<file path="config.mk">
export PLATFORM = asap7
export DESIGN_NAME = conv_pass_sched_flat
export DESIGN_NICKNAME = d
export VERILOG_FILES = /design/src/rtl/conv_pkg.sv /design/src/rtl/conv_pass_sched_if.sv /design/src/rtl/conv_addr_gen.sv /design/src/rtl/conv_pass_sched.sv /design/src/flat_wrapper.sv
export SDC_FILE = /design/constraint.sdc
export NUM_CORES = 1
export LEC_CHECK = 0
export BUFFER_PORTS_ARGS = -buffer_cell BUFx3_ASAP7_75t_R
export CAP_MARGIN = 10
export CORE_ASPECT_RATIO = 0.8
export CORE_MARGIN = 1
export CORE_UTILIZATION = 40
export CORNER = BC
export CTS_CLUSTER_DIAMETER = 25
export CTS_CLUSTER_SIZE = 25
export DETAILED_ROUTE_END_ITERATION = 16
export GPL_TIMING_DRIVEN = 0
export REMOVE_ABC_BUFFERS = 1
export SKIP_LAST_GASP = 1
export SLEW_MARGIN = 25
export SYNTH_ARGS = -nofsm -noshare
export SYNTH_HDL_FRONTEND = slang
export SYNTH_SLANG_ARGS = --single-unit
</file>
<file path="constraint.sdc">
# times in ps, capacitances in fF
create_clock -name clk -period 328 [get_ports clk]
set_input_delay 49.2 -clock clk [delete_from_list [all_inputs] [get_ports clk]]
set_output_delay 49.2 -clock clk [all_outputs]
set_load 3 [all_outputs]
</file>
<file path="src/rtl/conv_pkg.sv">
// rtl/conv_pkg.sv - shared types, geometry helpers and default sizes for the conv stage
package conv_pkg;

    typedef enum logic [2:0] {
        IDLE,
        WLOAD,
        FLUSH,
        STREAM,
        DRAIN,
        NEXT,
        DONE
    } state_t;

    function automatic int out_pix(input int width, input int height, input int k);
        return (width - k + 1) * (height - k + 1);
    endfunction

    // Address width for a memory of 'depth' words, never narrower than one bit.
    function automatic int addr_w(input int depth);
        return (depth > 1) ? $clog2(depth) : 1;
    endfunction

    localparam int DEF_WIDTH       = 28;
    localparam int DEF_HEIGHT      = 28;
    localparam int DEF_KERNEL_SIZE = 5;
    localparam int DEF_NUM_FILTER  = 6;
    localparam int DEF_TIMEOUT     = 1024;
    localparam int DEF_OUT_PIX     = out_pix(DEF_WIDTH, DEF_HEIGHT, DEF_KERNEL_SIZE);
    localparam int DEF_IMG_AW      = addr_w(DEF_WIDTH * DEF_HEIGHT);
    localparam int DEF_RES_AW      = addr_w(DEF_NUM_FILTER * DEF_OUT_PIX);

endpackage

</file>
<file path="src/rtl/conv_pass_sched_if.sv">
// rtl/conv_pass_sched_if.sv - control, frame RAM, weight and result RAM signals of the pass scheduler
interface conv_pass_sched_if
    import conv_pkg::*;
#(
    parameter int WIDTH       = DEF_WIDTH,
    parameter int HEIGHT      = DEF_HEIGHT,
    parameter int KERNEL_SIZE = DEF_KERNEL_SIZE,
    parameter int NUM_FILTER  = DEF_NUM_FILTER
) ();
    localparam int OUT_PIX = out_pix(WIDTH, HEIGHT, KERNEL_SIZE);
    localparam int FSEL_W  = addr_w(NUM_FILTER);
    localparam int IMG_AW  = addr_w(WIDTH * HEIGHT);
    localparam int RES_AW  = addr_w(NUM_FILTER * OUT_PIX);

    logic              start;
    logic              abort;
    logic              busy;
    logic              done;
    logic              err;
    logic              wgt_req;
    logic              wgt_ready;
    logic [FSEL_W-1:0] filter_sel;
    logic              buf_rst;
    logic              img_rd_en;
    logic [IMG_AW-1:0] img_addr;
    logic              win_valid;
    logic              res_wr_en;
    logic [RES_AW-1:0] res_addr;

    modport slave (
        input  start, abort, wgt_ready, win_valid,
        output busy, done, err, wgt_req, filter_sel, buf_rst,
               img_rd_en, img_addr, res_wr_en, res_addr
    );

    modport master (
        output start, abort, wgt_ready, win_valid,
        input  busy, done, err, wgt_req, filter_sel, buf_rst,
               img_rd_en, img_addr, res_wr_en, res_addr
    );

endinterface

</file>
<file path="src/rtl/conv_addr_gen.sv">
// rtl/conv_addr_gen.sv - pixel, window and drain counters plus running result-RAM base
module conv_addr_gen
    import conv_pkg::*;
#(
    parameter int FRAME   = DEF_WIDTH * DEF_HEIGHT,
    parameter int OUT_PIX = DEF_OUT_PIX,
    parameter int TIMEOUT = DEF_TIMEOUT,
    parameter int IMG_AW  = DEF_IMG_AW,
    parameter int RES_AW  = DEF_RES_AW
) (
    input  logic              clk,
    input  logic              rst,
    input  logic              i_clear,
    input  logic              i_pix_step,
    input  logic              i_win_step,
    input  logic              i_drain_step,
    input  logic              i_base_clear,
    input  logic              i_base_step,
    output logic [IMG_AW-1:0] o_pix_cnt,
    output logic              o_pix_last,
    output logic              o_win_done,
    output logic              o_drain_last,
    output logic [RES_AW-1:0] o_res_addr
);
    localparam int WIN_W = addr_w(OUT_PIX + 1);
    localparam int DRN_W = addr_w(TIMEOUT);

    logic [IMG_AW-1:0] r_pix_cnt;
    logic [WIN_W-1:0]  r_win_cnt;
    logic [DRN_W-1:0]  r_drain_cnt;
    logic [RES_AW-1:0] r_base;

    always_ff @(posedge clk) begin
        if (rst || i_clear) begin
            r_pix_cnt   <= '0;
            r_win_cnt   <= '0;
            r_drain_cnt <= '0;
        end else begin
            if (i_pix_step)
                r_pix_cnt <= r_pix_cnt + IMG_AW'(1);
            if (i_win_step)
                r_win_cnt <= r_win_cnt + WIN_W'(1);
            if (i_drain_step)
                r_drain_cnt <= r_drain_cnt + DRN_W'(1);
        end
    end

    // Base advances by one filter's worth of outputs per pass instead of multiplying filter_sel.
    always_ff @(posedge clk) begin
        if (rst || i_base_clear)
            r_base <= '0;
        else if (i_base_step)
            r_base <= r_base + RES_AW'(OUT_PIX);
    end

    assign o_pix_cnt    = r_pix_cnt;
    assign o_pix_last   = (r_pix_cnt == IMG_AW'(FRAME - 1));
    assign o_win_done   = (r_win_cnt == WIN_W'(OUT_PIX));
    assign o_drain_last = (r_drain_cnt == DRN_W'(TIMEOUT - 1));
    assign o_res_addr   = r_base + RES_AW'(r_win_cnt);

endmodule

</file>
<file path="src/rtl/conv_pass_sched.sv">
// rtl/conv_pass_sched.sv - per-filter pass scheduler for the 5x5 convolution stage
module conv_pass_sched
    import conv_pkg::*;
#(
    parameter int WIDTH       = DEF_WIDTH,
    parameter int HEIGHT      = DEF_HEIGHT,
    parameter int KERNEL_SIZE = DEF_KERNEL_SIZE,
    parameter int NUM_FILTER  = DEF_NUM_FILTER,
    parameter int TIMEOUT     = DEF_TIMEOUT
) (
    input logic                 clk,
    input logic                 rst,
    conv_pass_sched_if.slave    io_sched
);
    localparam int OUT_PIX = out_pix(WIDTH, HEIGHT, KERNEL_SIZE);
    localparam int FRAME   = WIDTH * HEIGHT;
    localparam int FSEL_W  = addr_w(NUM_FILTER);
    localparam int IMG_AW  = addr_w(FRAME);
    localparam int RES_AW  = addr_w(NUM_FILTER * OUT_PIX);

    state_t            r_state;
    state_t            w_next;
    logic              r_busy;
    logic              r_done;
    logic              r_err;
    logic              r_wgt_req;
    logic              r_buf_rst;
    logic              r_img_rd_en;
    logic              r_res_wr_en;
    logic [FSEL_W-1:0] r_filter_sel;
    logic [RES_AW-1:0] r_res_addr;
    logic [RES_AW-1:0] w_res_addr;
    logic [IMG_AW-1:0] w_pix_cnt;
    logic              w_pix_last;
    logic              w_win_done;
    logic              w_drain_last;
    logic              w_start_acc;
    logic              w_abort_hit;
    logic              w_win_acc;
    logic              w_last_filter;
    logic              w_advance;

    assign w_start_acc   = (r_state == IDLE) && io_sched.start && !io_sched.abort;
    assign w_abort_hit   = (r_state != IDLE) && io_sched.abort;
    assign w_last_filter = (r_filter_sel == FSEL_W'(NUM_FILTER - 1));
    assign w_advance     = (r_state == NEXT) && (w_next == WLOAD);
    // Windows count only while pixels are flowing and only up to one frame's worth.
    assign w_win_acc     = io_sched.win_valid && !io_sched.abort && !w_win_done &&
                           ((r_state == STREAM) || (r_state == DRAIN));

    conv_addr_gen #(
        .FRAME   (FRAME),
        .OUT_PIX (OUT_PIX),
        .TIMEOUT (TIMEOUT),
        .IMG_AW  (IMG_AW),
        .RES_AW  (RES_AW)
    ) u_addr_gen (
        .clk          (clk),
        .rst          (rst),
        .i_clear      (r_state == FLUSH),
        .i_pix_step   ((r_state == STREAM) && !w_pix_last && !io_sched.abort),
        .i_win_step   (w_win_acc),
        .i_drain_step (r_state == DRAIN),
        .i_base_clear (w_start_acc),
        .i_base_step  (w_advance),
        .o_pix_cnt    (w_pix_cnt),
        .o_pix_last   (w_pix_last),
        .o_win_done   (w_win_done),
        .o_drain_last (w_drain_last),
        .o_res_addr   (w_res_addr)
    );

    always_ff @(posedge clk) begin
        if (rst)
            r_state <= IDLE;
        else
            r_state <= w_next;
    end

    always_comb begin
        w_next = r_state;
        case (r_state)
            IDLE:    if (io_sched.start) w_next = WLOAD;
            WLOAD:   if (io_sched.wgt_ready) w_next = FLUSH;
            FLUSH:   w_next = STREAM;
            STREAM:  if (w_pix_last) w_next = DRAIN;
            DRAIN: begin
                if (w_win_done)
                    w_next = NEXT;
                else if (w_drain_last)
                    w_next = DONE;
            end
            NEXT:    w_next = w_last_filter ? DONE : WLOAD;
            DONE:    w_next = IDLE;
            default: w_next = IDLE;
        endcase
        if (io_sched.abort)
            w_next = IDLE;
    end

    // Strobes are registered from the next state so each one lines up with the state it belongs to.
    always_ff @(posedge clk) begin
        if (rst) begin
            r_busy       <= 1'b0;
            r_done       <= 1'b0;
            r_err        <= 1'b0;
            r_wgt_req    <= 1'b0;
            r_buf_rst    <= 1'b1;
            r_img_rd_en  <= 1'b0;
            r_res_wr_en  <= 1'b0;
            r_filter_sel <= '0;
            r_res_addr   <= '0;
        end else begin
            r_busy      <= (w_next != IDLE);
            r_done      <= (w_next == DONE);
            r_wgt_req   <= (w_next == WLOAD);
            r_buf_rst   <= (w_next == FLUSH) || w_abort_hit;
            r_img_rd_en <= (w_next == STREAM);
            r_res_wr_en <= w_win_acc;
            if (w_win_acc)
                r_res_addr <= w_res_addr;
            if (w_start_acc)
                r_filter_sel <= '0;
            else if (w_advance)
                r_filter_sel <= r_filter_sel + FSEL_W'(1);
            if (w_start_acc)
                r_err <= 1'b0;
            else if ((r_state == DRAIN) && (w_next == DONE))
                r_err <= 1'b1;
        end
    end

    assign io_sched.busy       = r_busy;
    assign io_sched.done       = r_done;
    assign io_sched.err        = r_err;
    assign io_sched.wgt_req    = r_wgt_req;
    assign io_sched.filter_sel = r_filter_sel;
    assign io_sched.buf_rst    = r_buf_rst;
    assign io_sched.img_rd_en  = r_img_rd_en;
    assign io_sched.img_addr   = w_pix_cnt;
    assign io_sched.res_wr_en  = r_res_wr_en;
    assign io_sched.res_addr   = r_res_addr;

endmodule

</file>
<file path="src/flat_wrapper.sv">
// flat-port wrapper written by rule: the top's interface ports become plain ports
module conv_pass_sched_flat import conv_pkg::*;
#(
    parameter int WIDTH       = DEF_WIDTH,
    parameter int HEIGHT      = DEF_HEIGHT,
    parameter int KERNEL_SIZE = DEF_KERNEL_SIZE,
    parameter int NUM_FILTER  = DEF_NUM_FILTER,
    parameter int TIMEOUT     = DEF_TIMEOUT
)
  (clk, rst, io_sched_start, io_sched_abort, io_sched_wgt_ready, io_sched_win_valid, io_sched_busy, io_sched_done, io_sched_err, io_sched_wgt_req, io_sched_filter_sel, io_sched_buf_rst, io_sched_img_rd_en, io_sched_img_addr, io_sched_res_wr_en, io_sched_res_addr);
  conv_pass_sched_if #(.WIDTH(WIDTH), .HEIGHT(HEIGHT), .KERNEL_SIZE(KERNEL_SIZE), .NUM_FILTER(NUM_FILTER)) io_sched_i ();
  input logic clk;
  input logic rst;
  input wire logic [$bits(io_sched_i.start)-1:0] io_sched_start;
  input wire logic [$bits(io_sched_i.abort)-1:0] io_sched_abort;
  input wire logic [$bits(io_sched_i.wgt_ready)-1:0] io_sched_wgt_ready;
  input wire logic [$bits(io_sched_i.win_valid)-1:0] io_sched_win_valid;
  output wire logic [$bits(io_sched_i.busy)-1:0] io_sched_busy;
  output wire logic [$bits(io_sched_i.done)-1:0] io_sched_done;
  output wire logic [$bits(io_sched_i.err)-1:0] io_sched_err;
  output wire logic [$bits(io_sched_i.wgt_req)-1:0] io_sched_wgt_req;
  output wire logic [$bits(io_sched_i.filter_sel)-1:0] io_sched_filter_sel;
  output wire logic [$bits(io_sched_i.buf_rst)-1:0] io_sched_buf_rst;
  output wire logic [$bits(io_sched_i.img_rd_en)-1:0] io_sched_img_rd_en;
  output wire logic [$bits(io_sched_i.img_addr)-1:0] io_sched_img_addr;
  output wire logic [$bits(io_sched_i.res_wr_en)-1:0] io_sched_res_wr_en;
  output wire logic [$bits(io_sched_i.res_addr)-1:0] io_sched_res_addr;
  assign io_sched_i.start = io_sched_start;
  assign io_sched_i.abort = io_sched_abort;
  assign io_sched_i.wgt_ready = io_sched_wgt_ready;
  assign io_sched_i.win_valid = io_sched_win_valid;
  assign io_sched_busy = io_sched_i.busy;
  assign io_sched_done = io_sched_i.done;
  assign io_sched_err = io_sched_i.err;
  assign io_sched_wgt_req = io_sched_i.wgt_req;
  assign io_sched_filter_sel = io_sched_i.filter_sel;
  assign io_sched_buf_rst = io_sched_i.buf_rst;
  assign io_sched_img_rd_en = io_sched_i.img_rd_en;
  assign io_sched_img_addr = io_sched_i.img_addr;
  assign io_sched_res_wr_en = io_sched_i.res_wr_en;
  assign io_sched_res_addr = io_sched_i.res_addr;
  conv_pass_sched #(.WIDTH(WIDTH), .HEIGHT(HEIGHT), .KERNEL_SIZE(KERNEL_SIZE), .NUM_FILTER(NUM_FILTER), .TIMEOUT(TIMEOUT)) u_core (.clk(clk), .rst(rst), .io_sched(io_sched_i));
endmodule
</file>
==> metrics.txt, run 1 <==
Worst IR Drop VDD ~2.2 mV; power per cell area 11000 nW/µm²; M4 wirelength from detailed routing roughly 53 µm; clock slew seen by the registers of the worst setup and hold paths 15 ps; gpl congestion 0.512; count of buffers inserted at the top-level ports 37; vertical die dimension 11.2 µm; setup tns final 0 ps; worst clock skew 2.45 ps; required time worst endpoint 365 ps; Worst Slack Setup Final roughly 60 ps; antenna cell count 0; most frequent cells in the layout DFFHQNx1_ASAP7_75t_R (61), INVx1_ASAP7_75t_R (53), BUFx3_ASAP7_75t_R (37), NAND2x1_ASAP7_75t_R (30), AND3x1_ASAP7_75t_R (28); setup repair bufs after CTS 0; worst-path fanout max 20; Vias/cell 6.25; Clock Sink Count 61; capturing point of the worst reg2reg path u_core.io_sched.res_addr[0]$_SDFFE_PP0P_; HPWL reported at the end of detailed placement 497 µm; number of instances on the worst hold path 2; placed instance count approximately 410; post-cts sizing count 0; static power due to leakage between 30 and 40 nW; RSZ-0062 raised after global routing false; R2R Path Start u_core.r_state[0]$_SDFF_PP0_; clock latency on the worst-skew pair 45 ps; Crit. End Element register; final slew viol count 0; number of warning messages in the yosys log 1; Max-Cap Viols 0; final worst path period share between 80% and 90%; number of H-tree levels 3; CTS tree built; worst slack at placement ~59 ps; DRC 0; pin count of the biggest net entering global routing 21; status finished, final reports clean; fraction of final layout cells sized beyond drive strength 1 32.9%; hold crit path type input port to register; Core Rows 33; number of buffers on the longest clock path 2; via count of the first global-routing pass between 2000 and 2500; distinct cell type count of the synthesized netlist 34; number of buffers created by CTS 9; Routed M3 length 283 µm; detailed-route via count 2673; detailed-route wire length ~670 µm; average wire per cell in the routed design 1.57 µm; number of flip-flops and latches in the synthesized netlist just over 60; most common cell after layout, fill and taps aside DFFHQNx1_ASAP7_75t_R; first-pass GRT wire length 1110 µm; post-route design area 47.6 µm²; number of cells produced by synthesis 325; Die X-Extent around 13 µm; minimum clock period after layout 267 ps; GRT Total Usage under 10%; post-synth design cell area roughly 42 µm²; number of nets in the layout approximately 370; core region area ~100 µm²; setup violation total in the final timing report 0; number of failing hold endpoints at the final stage 0; first-iteration detailed-routing DRC count 45; sequential cell area fraction in the yosys report around 42%; Overall Power approximately 0.00052 W; Synth area leader DFFHQNx1_ASAP7_75t_R; Top-Level Pins 38; Pre-antenna DRT Iters 3; worst reg2reg path depth 5; startpoint of the tightest hold check path rst; Worst Path Class, Setup register to register; non-filler cells, final 428; Starting Density ~41%; Clk Tree Root Cell BUFx4_ASAP7_75t_R; synthesis-to-layout area growth 13.1%; cts hold-fix bufs 0; die area 150 µm²; timing-limited maximum frequency 3750 MHz; instance area after placement roughly 46 µm²; Hold Path End u_core.io_sched.res_wr_en$_SDFF_PP0_; reg-to-reg setup timing slack 61 ps; Crit path arrival time a little over 300 ps; Setup crit start kind register; global route overflow 0; Mapped Avg Cell Area 0.129 µm²; share of Yosys cell area claimed by the top area cell type 42.3%; slew at the pin with the worst max-slew slack between 150 and 200 ps; wire length on M2 308 µm; slew margin rel. 43.8%; biggest area contributors in the synthesized netlist DFFHQNx1_ASAP7_75t_R (42%), NAND2x1_ASAP7_75t_R (6.2%), AND3x1_ASAP7_75t_R (5.8%); antenna viol nets, final 0
==> how the worst max path moves through the flow <==
stage                                            start  cells after the start                                       end
final                     u_core.r_state[0]$_SDFF_PP0_                      5  u_core.io_sched.res_addr[0]$_SDFFE_PP0P_
after global routing      u_core.r_state[0]$_SDFF_PP0_                      5  u_core.io_sched.res_addr[0]$_SDFFE_PP0P_
after CTS                 u_core.r_state[0]$_SDFF_PP0_                      5  u_core.io_sched.res_addr[0]$_SDFFE_PP0P_
after detailed placement  u_core.r_state[0]$_SDFF_PP0_                      5  u_core.io_sched.res_addr[0]$_SDFFE_PP0P_
after global placement    u_core.r_state[0]$_SDFF_PP0_                      4  u_core.io_sched.res_addr[1]$_SDFFE_PP0P_
after floorplan           u_core.r_state[0]$_SDFF_PP0_                      5  u_core.io_sched.res_addr[0]$_SDFFE_PP0P_
==> metal layers <==
| metal | track usage, % | vias to the layer above | part of all wire (%) |
|---|---|---|---|
| M3 | 9.31 | 101 | 42 |
| M6 | 0 | 0 | 0 |
| M5 | 2.62 | 0 | 4.2 |
| M1 | - | 1131 | - |
| M2 | 14.1 | 1408 | 46 |
| M7 | 0 | - | 0 |
| M4 | 3.11 | 33 | 7.9 |
==> state kept, by name, indices dropped and copies added, names as in the netlist <==
signal	cells
u_core.io_sched.res_addr	12
u_core.u_addr_gen.o_pix_cnt	10
u_core.u_addr_gen.r_drain_cnt	10
u_core.u_addr_gen.r_win_cnt	10
u_core.u_addr_gen.r_base	6
u_core.io_sched.filter_sel	3
u_core.r_state	3
u_core.io_sched.buf_rst	1
u_core.io_sched.busy	1
u_core.io_sched.done	1
u_core.io_sched.err	1
u_core.io_sched.img_rd_en	1
u_core.io_sched.res_wr_en	1
u_core.io_sched.wgt_req	1
==> final cells by class <==
cell class              instances  area (µm²)
clock buffers                  15        1.72
inverters                      53        2.32
multi-input cells             195        20.4
fillers                       524        53.9
flip-flops and latches         61        17.8
well taps                      66        1.92
repair buffers                 38        3.44
==> stage by stage <==
step                      util [%]  hold slack [ps]
after global routing          46.9             18.0
final                         46.9             20.8
after floorplan                  -             35.2
after global placement        45.0             37.3
after detailed placement      45.2             37.4
after CTS                     46.9             18.6
==> report_power, final <==
| part | internal (W) | leakage, nW | switching, W | total (W) |
|---|---|---|---|---|
| registers | 0.000281 | 10.0 | 0.00000137 | 0.000283 |
| logic | 0.00000798 | 20.1 | 0.0000123 | 0.0000203 |
| clock network | 0.000125 | 1.36 | 0.0000961 | 0.000221 |
==> cells by family (layout without fill, tap and decap cells) <==
kind of cell	count (synthesis)	after routing	share of synthesized area, %
flops	61	61	42.3
fa+ha+maj	3	3	1.46
compound gates	44	44	12.2
simple gates	134	134	29.4
buf+inv	69	106	9.29
xor+xnor	14	14	5.37
==> synthesized netlist by cell type <==
cell type,count
AND4x1_ASAP7_75t_R,4
OR5x1_ASAP7_75t_R,5
AOI211x1_ASAP7_75t_R,2
OR4x2_ASAP7_75t_R,1
XNOR2x1_ASAP7_75t_R,1
OA21x2_ASAP7_75t_R,8
DFFHQNx1_ASAP7_75t_R,61
OR3x1_ASAP7_75t_R,14
BUFx2_ASAP7_75t_R,11
OR2x4_ASAP7_75t_R,1
OR4x1_ASAP7_75t_R,15
FAx1_ASAP7_75t_R,3
INVx1_ASAP7_75t_R,53
AO21x1_ASAP7_75t_R,2
AND3x1_ASAP7_75t_R,28
AO221x2_ASAP7_75t_R,1
AND3x2_ASAP7_75t_R,1
AO221x1_ASAP7_75t_R,1
XNOR2x2_ASAP7_75t_R,8
OA211x2_ASAP7_75t_R,12
AOI21x1_ASAP7_75t_R,4
OR3x2_ASAP7_75t_R,1
NAND2x2_ASAP7_75t_R,1
BUFx6f_ASAP7_75t_R,3
AND2x2_ASAP7_75t_R,19
NAND2x1_ASAP7_75t_R,30
OR2x2_ASAP7_75t_R,7
OR3x4_ASAP7_75t_R,1
AND5x1_ASAP7_75t_R,1
BUFx3_ASAP7_75t_R,1
XOR2x2_ASAP7_75t_R,5
BUFx12f_ASAP7_75t_R,1
NOR2x1_ASAP7_75t_R,5
OAI21x1_ASAP7_75t_R,14
==> worst max-delay path, cell delays in order, from the launching register on <==
cell and delay, ps:
DFFHQNx1_ASAP7_75t_R 64, NAND2x2_ASAP7_75t_R 19, OR2x2_ASAP7_75t_R 28, AOI211x1_ASAP7_75t_R 85
OA21x2_ASAP7_75t_R 43, NOR2x1_ASAP7_75t_R 8
Note: power is estimated with default switching activity, not from simulation.
==> inputs of run 2 (changes only) <==
clock period = 230 ps   (was 328 ps; I/O delays follow)
==> metrics.txt, run 2 (same netlist as run 1, synthesis figures left out) <==
detailed-route via count 2734 (+2.3%); Core Rows 33 (unchanged); Top-Level Pins 38 (unchanged); worst clock skew 2.71 ps (+0.257 ps); Largest register FFs 12 (unchanged); instance area after placement 45.9 µm² (unchanged); detailed-route wire length 702 µm (+4.3%); fraction of power spent switching nets 21.2% (+0.25 points); antenna viol nets, final 0 (unchanged); worst reg2reg path depth 6 (+1); post-route design area 48.8 µm² (+2.6%); clock latency on the worst-skew pair 46 ps (about the same); core region area 102 µm² (unchanged); status finished, final reports clean; Largest stage delay, worst path 52 ps (-33 ps); via count of the first global-routing pass 2518 (+2.3%); reg-to-reg setup timing slack 6 ps (-55 ps); Crit. End Element register; hold crit path type input port to register; fraction of final layout cells sized beyond drive strength 1 36.2% (+3.3 points); CP max-delay cell DFFHQNx2_ASAP7_75t_R; Critical Path, Cell by Cell INVx2, OR3x1, AO221x2, OR5x1, XNOR2x2, AND2x2; start point of the critical path u_core.r_state[2]$_SDFF_PP0_; setup tns final 0 ps (unchanged); Max-Cap Viols 0 (unchanged); clock slew seen by the registers of the worst setup and hold paths 15 ps (about the same); global route overflow 0 (unchanged); worst-path fanout max 7 (-65%); power share of the combinational group 3.9% (about the same); Clock Sink Count 61 (unchanged); first-pass GRT wire length 1150 µm (+3.2%); FF/Latch Area 17.9 µm² (+0.41%); setup violation total in the final timing report 0 (unchanged); final worst path period share 97.5% (+16 points); most common cell after layout, fill and taps aside DFFHQNx1_ASAP7_75t_R; category of cells accounting for the largest share of critical-path delay simple AND/OR/NAND/NOR gates; area of the multi-input gates 20.6 µm² (+0.86%); minimum clock period after layout 224 ps (-42.8 ps); number of buffers created by CTS 9 (unchanged); count of buffer and inverter cells on the critical path 1 (+1); power share of the sequential group 53.8% (-0.2 points); synthesis-to-layout area growth 16.0%; Setup crit start kind register; first-iteration detailed-routing DRC count 67 (+49%); capturing point of the worst reg2reg path u_core.u_addr_gen.r_win_cnt[6]$_SDFFE_PP0P_; HPWL reported at the end of detailed placement 497 µm (unchanged); GRT Total Usage 6.07% (+0.22 points); average wire per cell in the routed design 1.60 µm (+1.7%); static power due to leakage 33.6 nW (+6.5%); worst setup path endpoint u_core.u_addr_gen.r_win_cnt[6]$_SDFFE_PP0P_; Die X-Extent 13.5 µm (unchanged); number of H-tree levels 3 (unchanged); number of nets in the layout 378 (+3.0%); CTS tree built; slew margin rel. 75.2% (+31 points); count of buffers inserted at the top-level ports 37 (unchanged); Clk Tree Root Cell BUFx4_ASAP7_75t_R; worst hold slack across all endpoints 4.64 ps (-16.1 ps); count of fill cells added during filler insertion 521 (-0.57%); internal power 0.000591 W (+43%); vertical die dimension 11.2 µm (unchanged); Pre-antenna DRT Iters 2 (-1); most frequent cells in the layout DFFHQNx1_ASAP7_75t_R (56), INVx1_ASAP7_75t_R (52), BUFx3_ASAP7_75t_R (45), NAND2x1_ASAP7_75t_R (30), AND3x1_ASAP7_75t_R (28); final slew viol count 0 (unchanged); slew at the pin with the worst max-slew slack 79.3 ps (-100 ps); die area 150 µm² (unchanged); number of failing hold endpoints at the final stage 0 (unchanged); timing-limited maximum frequency 4460 MHz (+19%); R2R Path Start u_core.r_state[2]$_SDFF_PP0_; DRC 0 (unchanged); net switching power 0.000159 W (+45%); path length in cells of the critical path 6 (+1); power per cell area 15400 nW/µm² (+39%); Worst IR Drop VDD 3.16 mV (+43%); Crit path arrival time 263 ps (-41 ps); RSZ-0062 raised after global routing true; number of buffers on the longest clock path 2 (unchanged); antenna cell count 0 (unchanged); gpl congestion 0.512 (unchanged); pin count of the biggest net entering global routing 21 (unchanged); Vias/cell 6.23 (-0.28%); share of total power in the clock network 42.3% (about the same); Worst Path Class, Setup register to register; required time worst endpoint 269 ps (-96 ps); Starting Density 41.4% (unchanged); Overall Power 0.000750 W (+43%)
==> run 2: power by group through the flow <==
stage               clock, W  sequential (W)  combinational (W)
floorplan                  0        0.000417          0.0000181
detailed placement         0        0.000417          0.0000292
CTS                 0.000321        0.000403          0.0000295
global route        0.000334        0.000403          0.0000307
finish              0.000317        0.000403          0.0000292
global placement           0        0.000417          0.0000278
==> run 2: worst min-delay path by stage <==
stage | slack [ps] | depth (start not counted) | endpoint | from
floorplan | 31 | 1 | u_core.io_sched.res_addr[0]$_SDFFE_PP0P_ | rst
global placement | 37 | 1 | u_core.io_sched.err$_SDFFE_PP0P_ | u_core.io_sched.err$_SDFFE_PP0P_
detailed placement | 37 | 1 | u_core.io_sched.err$_SDFFE_PP0P_ | u_core.io_sched.err$_SDFFE_PP0P_
CTS | 4 | 2 | u_core.io_sched.res_wr_en$_SDFF_PP0_ | rst
finish | 5 | 2 | u_core.io_sched.res_wr_en$_SDFF_PP0_ | rst
global route | 3 | 2 | u_core.io_sched.res_wr_en$_SDFF_PP0_ | rst
==> run 2: worst reg2reg max path: cells and delay by family (launching register included) <==
family                 cells  stage delay [ps]
AO/OA/AOI/OAI              1               37
XOR/XNOR                   1               24
buffers and inverters      1               15
flip-flops                 1               52
AND/OR/NAND/NOR            3               90
==> run 2: stage by stage <==
stage	worst slack [ps]	std cells	utilization (%)
3_3_place_gp	-39.1	412	45.0
6_report	5.79	439	48.1
2_1_floorplan	-11.8	309	-
5_1_grt	-2.11	439	48.1
4_1_cts	0.0126	433	47.4
3_5_place_dp	-39.4	413	45.2
==> run 2: metal layers <==
| layer | vias up | GRT usage, % | routed length, µm |
|---|---|---|---|
| M3 | 106 | 9.79 | 294 |
| M5 | 0 | 2.62 | 27 |
| M7 | - | 0 | 0 |
| M4 | 33 | 3.11 | 59 |
| M6 | 0 | 0 | 0 |
| M1 | 1156 | - | - |
| M2 | 1439 | 14.6 | 320 |
==> run 2: area by class of cell <==
cell class / count / area share (%)
multi-input cells: 196 / 42.1
flip-flops and latches: 61 / 36.6
repair buffers: 48 / 9.08
clock buffers: 15 / 3.52
inverters: 53 / 4.78
well taps: 66 / 3.94
==> run 2: timing repair <==
action	CTS	global route
setup buffers	4	6
resized for setup	4	2
cloned	1	0
pin swaps	3	1
setup endpoints to repair	17	6
hold buffers	0	0
==> inputs of run 3 (changes only) <==
SYNTH_HIERARCHICAL = 1   (was not set)
SYNTH_MINIMUM_KEEP_SIZE = 0   (was not set)
clock period = 235 ps   (was 230 ps; I/O delays follow)
==> metrics.txt, run 3 <==
status finished with violations; violated checks negative setup slack; HPWL reported at the end of detailed placement 501 µm (+0.70%); Overall Power 0.000737 W (-1.8%); first-pass GRT wire length 1270 µm (+10%); Clock Sink Count 61 (unchanged); minimum clock period after layout 247 ps (+23.0 ps); post-synth design cell area 43.7 µm² (+3.9%); R2R Path Start u_core/u_addr_gen/o_pix_cnt[1]$_SDFFE_PP0P_; count of buffer and inverter cells on the critical path 3 (+2); start point of the critical path u_core/u_addr_gen/o_pix_cnt[1]$_SDFFE_PP0P_; worst setup path endpoint u_core/io_sched.err$_SDFFE_PP0P_; wire length on M2 333 µm (+4.1%); global route overflow 0 (unchanged); Mapped Avg Cell Area 0.129 µm² (-0.34%); Top-Level Pins 38 (unchanged); via count of the first global-routing pass 2850 (+13%); number of nets in the layout 401 (+6.1%); gpl congestion 0.523 (+2.1%); number of buffers created by CTS 9 (unchanged); category of cells accounting for the largest share of critical-path delay compound AO/OA/AOI/OAI gates; clock latency on the worst-skew pair 46 ps (about the same); reg-to-reg setup timing slack -12 ps (-18 ps); worst hold slack across all endpoints 3.73 ps (-0.905 ps); power per cell area 14300 nW/µm² (-7.0%); most common cell after layout, fill and taps aside DFFHQNx1_ASAP7_75t_R; Synth area leader DFFHQNx1_ASAP7_75t_R; worst clock skew 2.72 ps (+0.0140 ps); Setup crit start kind register; share of Yosys cell area claimed by the top area cell type 40.7% (-1.6 points); distinct cell type count of the synthesized netlist 35 (+2.9%); GRT Total Usage 6.36% (+0.29 points); pin count of the biggest net entering global routing 32 (+52%); RSZ-0062 raised after global routing true; detailed-route via count 2885 (+5.5%); worst reg2reg path depth 10 (+4); slew at the pin with the worst max-slew slack 161 ps (+82.0 ps); antenna cell count 0 (unchanged); Routed M3 length 351 µm (+19%); number of H-tree levels 3 (unchanged); dominant cell by count in the synthesized netlist DFFHQNx1_ASAP7_75t_R; timing-limited maximum frequency 4040 MHz (-9.3%); path length in cells of the critical path 10 (+4); first-iteration detailed-routing DRC count 27 (-60%); required time worst endpoint 279 ps (+10 ps); Worst Path Class, Setup register to register; core region area 107 µm² (+5.5%); final worst path period share 105% (+7.7 points); flip-flop cell with the highest count after synthesis DFFHQNx1_ASAP7_75t_R; fraction of synthesis flops using an asynchronous set or reset pin 0% (unchanged); non-filler cells, final 465 (+5.9%); vertical die dimension 11.4 µm (+1.6%); number of failing hold endpoints at the final stage 0 (unchanged); CP max-delay cell DFFHQNx1_ASAP7_75t_R; Pre-antenna DRT Iters 4 (+2); slew margin rel. 49.6% (-26 points); sequential cell area fraction in the yosys report 40.7% (-1.6 points); number of warning messages in the yosys log 34 (+33); die area 155 µm² (+3.3%); biggest area contributors in the synthesized netlist DFFHQNx1_ASAP7_75t_R (41%), INVx1_ASAP7_75t_R (5.4%), AND3x1_ASAP7_75t_R (5.0%); fraction of final layout cells sized beyond drive strength 1 45.3% (+9.1 points); Worst Slack Setup Final -12.3 ps (-18.0 ps); CTS tree built; worst-path fanout max 4 (-3); end-of-flow core utilization 48.1% (+0.051 points); number of cells produced by synthesis 339 (+4.3%); setup violation total in the final timing report 14 (+14); M4 wirelength from detailed routing 53 µm (-10%); Largest stage delay, worst path 40 ps (-12 ps); capturing point of the worst reg2reg path u_core/io_sched.err$_SDFFE_PP0P_; Core Rows 34 (+3.0%); count of buffers inserted at the top-level ports 37 (unchanged); static power due to leakage 37.0 nW (+10%); number of buffers on the longest clock path 2 (unchanged); Critical Path, Cell by Cell OR3x1, OR5x1, INVx1, AND4x2, BUFx3, INVx2, OA211x2, AO221x1, OA211x2, OA21x2; DRC 0 (unchanged); average wire per cell in the routed design 1.64 µm (+2.6%); most frequent cells in the layout DFFHQNx1_ASAP7_75t_R (58), BUFx3_ASAP7_75t_R (56), INVx1_ASAP7_75t_R (48), AND3x1_ASAP7_75t_R (25); Worst IR Drop VDD 3.52 mV (+11%); most frequent cells after synthesis DFFHQNx1_ASAP7_75t_R (61), INVx1_ASAP7_75t_R (54), AND3x1_ASAP7_75t_R (25), AND2x2_ASAP7_75t_R (19), OR2x2_ASAP7_75t_R (19); most frequent cell on the critical path OA211x2_ASAP7_75t_R; antenna viol nets, final 0 (unchanged); Die X-Extent 13.7 µm (+1.7%); clock slew seen by the registers of the worst setup and hold paths 14 ps (about the same); hold crit path type input port to register; Crit path arrival time 291 ps (+28 ps); Max-Cap Viols 0 (unchanged); final slew viol count 0 (unchanged); detailed-route wire length 763 µm (+8.7%); Starting Density 40.8% (-0.60 points); synthesis-to-layout area growth 17.9%; Crit. End Element register; setup tns final -90.0 ps (-90.0 ps); placed instance count 428 (+3.6%); Clk Tree Root Cell BUFx4_ASAP7_75t_R; Largest register FFs 12 (unchanged); Vias/cell 6.20 (-0.38%); number of flip-flops and latches in the synthesized netlist 61 (unchanged)
==> run 3: cell count changes after synthesis, moves of 5 or more <==
| cell | change |
|---|---|
| OR2x2_ASAP7_75t_R | +12 |
| AO21x1_ASAP7_75t_R | +5 |
| OA21x2_ASAP7_75t_R | +6 |
| OR4x1_ASAP7_75t_R | -6 |
| NOR2x1_ASAP7_75t_R | +5 |
| INVx2_ASAP7_75t_R | +5 |
| NAND2x1_ASAP7_75t_R | -21 |
==> run 3: routing by layer <==
layer,global-route usage (%),part of all wire [%]
M2,14.0,44
M3,11.9,46
M4,2.95,6.9
M5,2.36,3.1
M6,0,0
M7,0,0
==> run 3: how the worst min path moves through the flow <==
| stage | start | end | slack (ps) | cells past startpoint |
|---|---|---|---|---|
| 2_1_floorplan | rst | u_core/io_sched.busy$_SDFF_PP0_ | 31 | 1 |
| 3_3_place_gp | u_core/u_addr_gen/r_drain_cnt[9]$_SDFFE_PP0P_ | u_core/u_addr_gen/r_drain_cnt[9]$_SDFFE_PP0P_ | 40 | 1 |
| 3_5_place_dp | u_core/u_addr_gen/r_drain_cnt[9]$_SDFFE_PP0P_ | u_core/u_addr_gen/r_drain_cnt[9]$_SDFFE_PP0P_ | 41 | 1 |
| 4_1_cts | rst | u_core/io_sched.busy$_SDFF_PP0_ | 2 | 2 |
| 5_1_grt | rst | u_core/io_sched.busy$_SDFF_PP0_ | 1 | 2 |
| 6_report | rst | u_core/io_sched.busy$_SDFF_PP0_ | 4 | 2 |
==> run 3: cells by family (layout without fill, tap and decap cells) <==
| logic type | Yosys count | count (layout) | share of synthesized area (%) |
|---|---|---|---|
| flip-flops | 61 | 61 | 40.7 |
| buffers and inverters | 76 | 134 | 9.53 |
| XOR/XNOR | 16 | 16 | 5.93 |
| AND/OR/NAND/NOR | 125 | 125 | 27.2 |
| adder cells (fa/ha/maj) | 4 | 4 | 1.53 |
| AO/OA/AOI/OAI | 57 | 57 | 15.1 |
==> run 3: timing repair <==
item / in CTS / in global routing
setup buffers: 18 / 4
endpoints found under the setup margin: 31 / 19
hold buffers: 0 / 0
pin swaps: 12 / 10
gates resized for setup: 11 / 3
==> run 3: power breakdown <==
| part | internal (W) | switching, W |
|---|---|---|
| Sequential | 0.000393 | 0.00000123 |
| Clock | 0.000174 | 0.000137 |
| Combinational | 0.0000133 | 0.0000179 |
| Total | 0.000580 | 0.000156 |
==> run 3: per-stage QoR <==
| step | area (µm²) | worst slack, ps |
|---|---|---|
| finish | 51.6 | -12.3 |
| global route | 51.6 | -16.2 |
| CTS | 51.1 | -8.52 |
| detailed placement | 47.6 | -73.4 |
| global placement | 47.6 | -73.4 |
| floorplan | 42.3 | -42.1 |
==> run 3: worst register-to-register path, stage by stage, from the launching register on <==
cell and delay, ps:
DFFHQNx1_ASAP7_75t_R 40, OR3x1_ASAP7_75t_R 27, OR5x1_ASAP7_75t_R 30, INVx1_ASAP7_75t_R 7, AND4x2_ASAP7_75t_R 28, BUFx3_ASAP7_75t_R 16, INVx2_ASAP7_75t_R 4, OA211x2_ASAP7_75t_R 22
AO221x1_ASAP7_75t_R 30, OA211x2_ASAP7_75t_R 25, OA21x2_ASAP7_75t_R 17
==> run 3: area by class of cell <==
type	count	area (µm²)
tap	68	1.98
timing repair buffer	59	5.34
inverter	60	2.89
fill	589	55.5
multi-input combinational	202	21.8
sequential	61	17.8
clock buffer	15	1.72
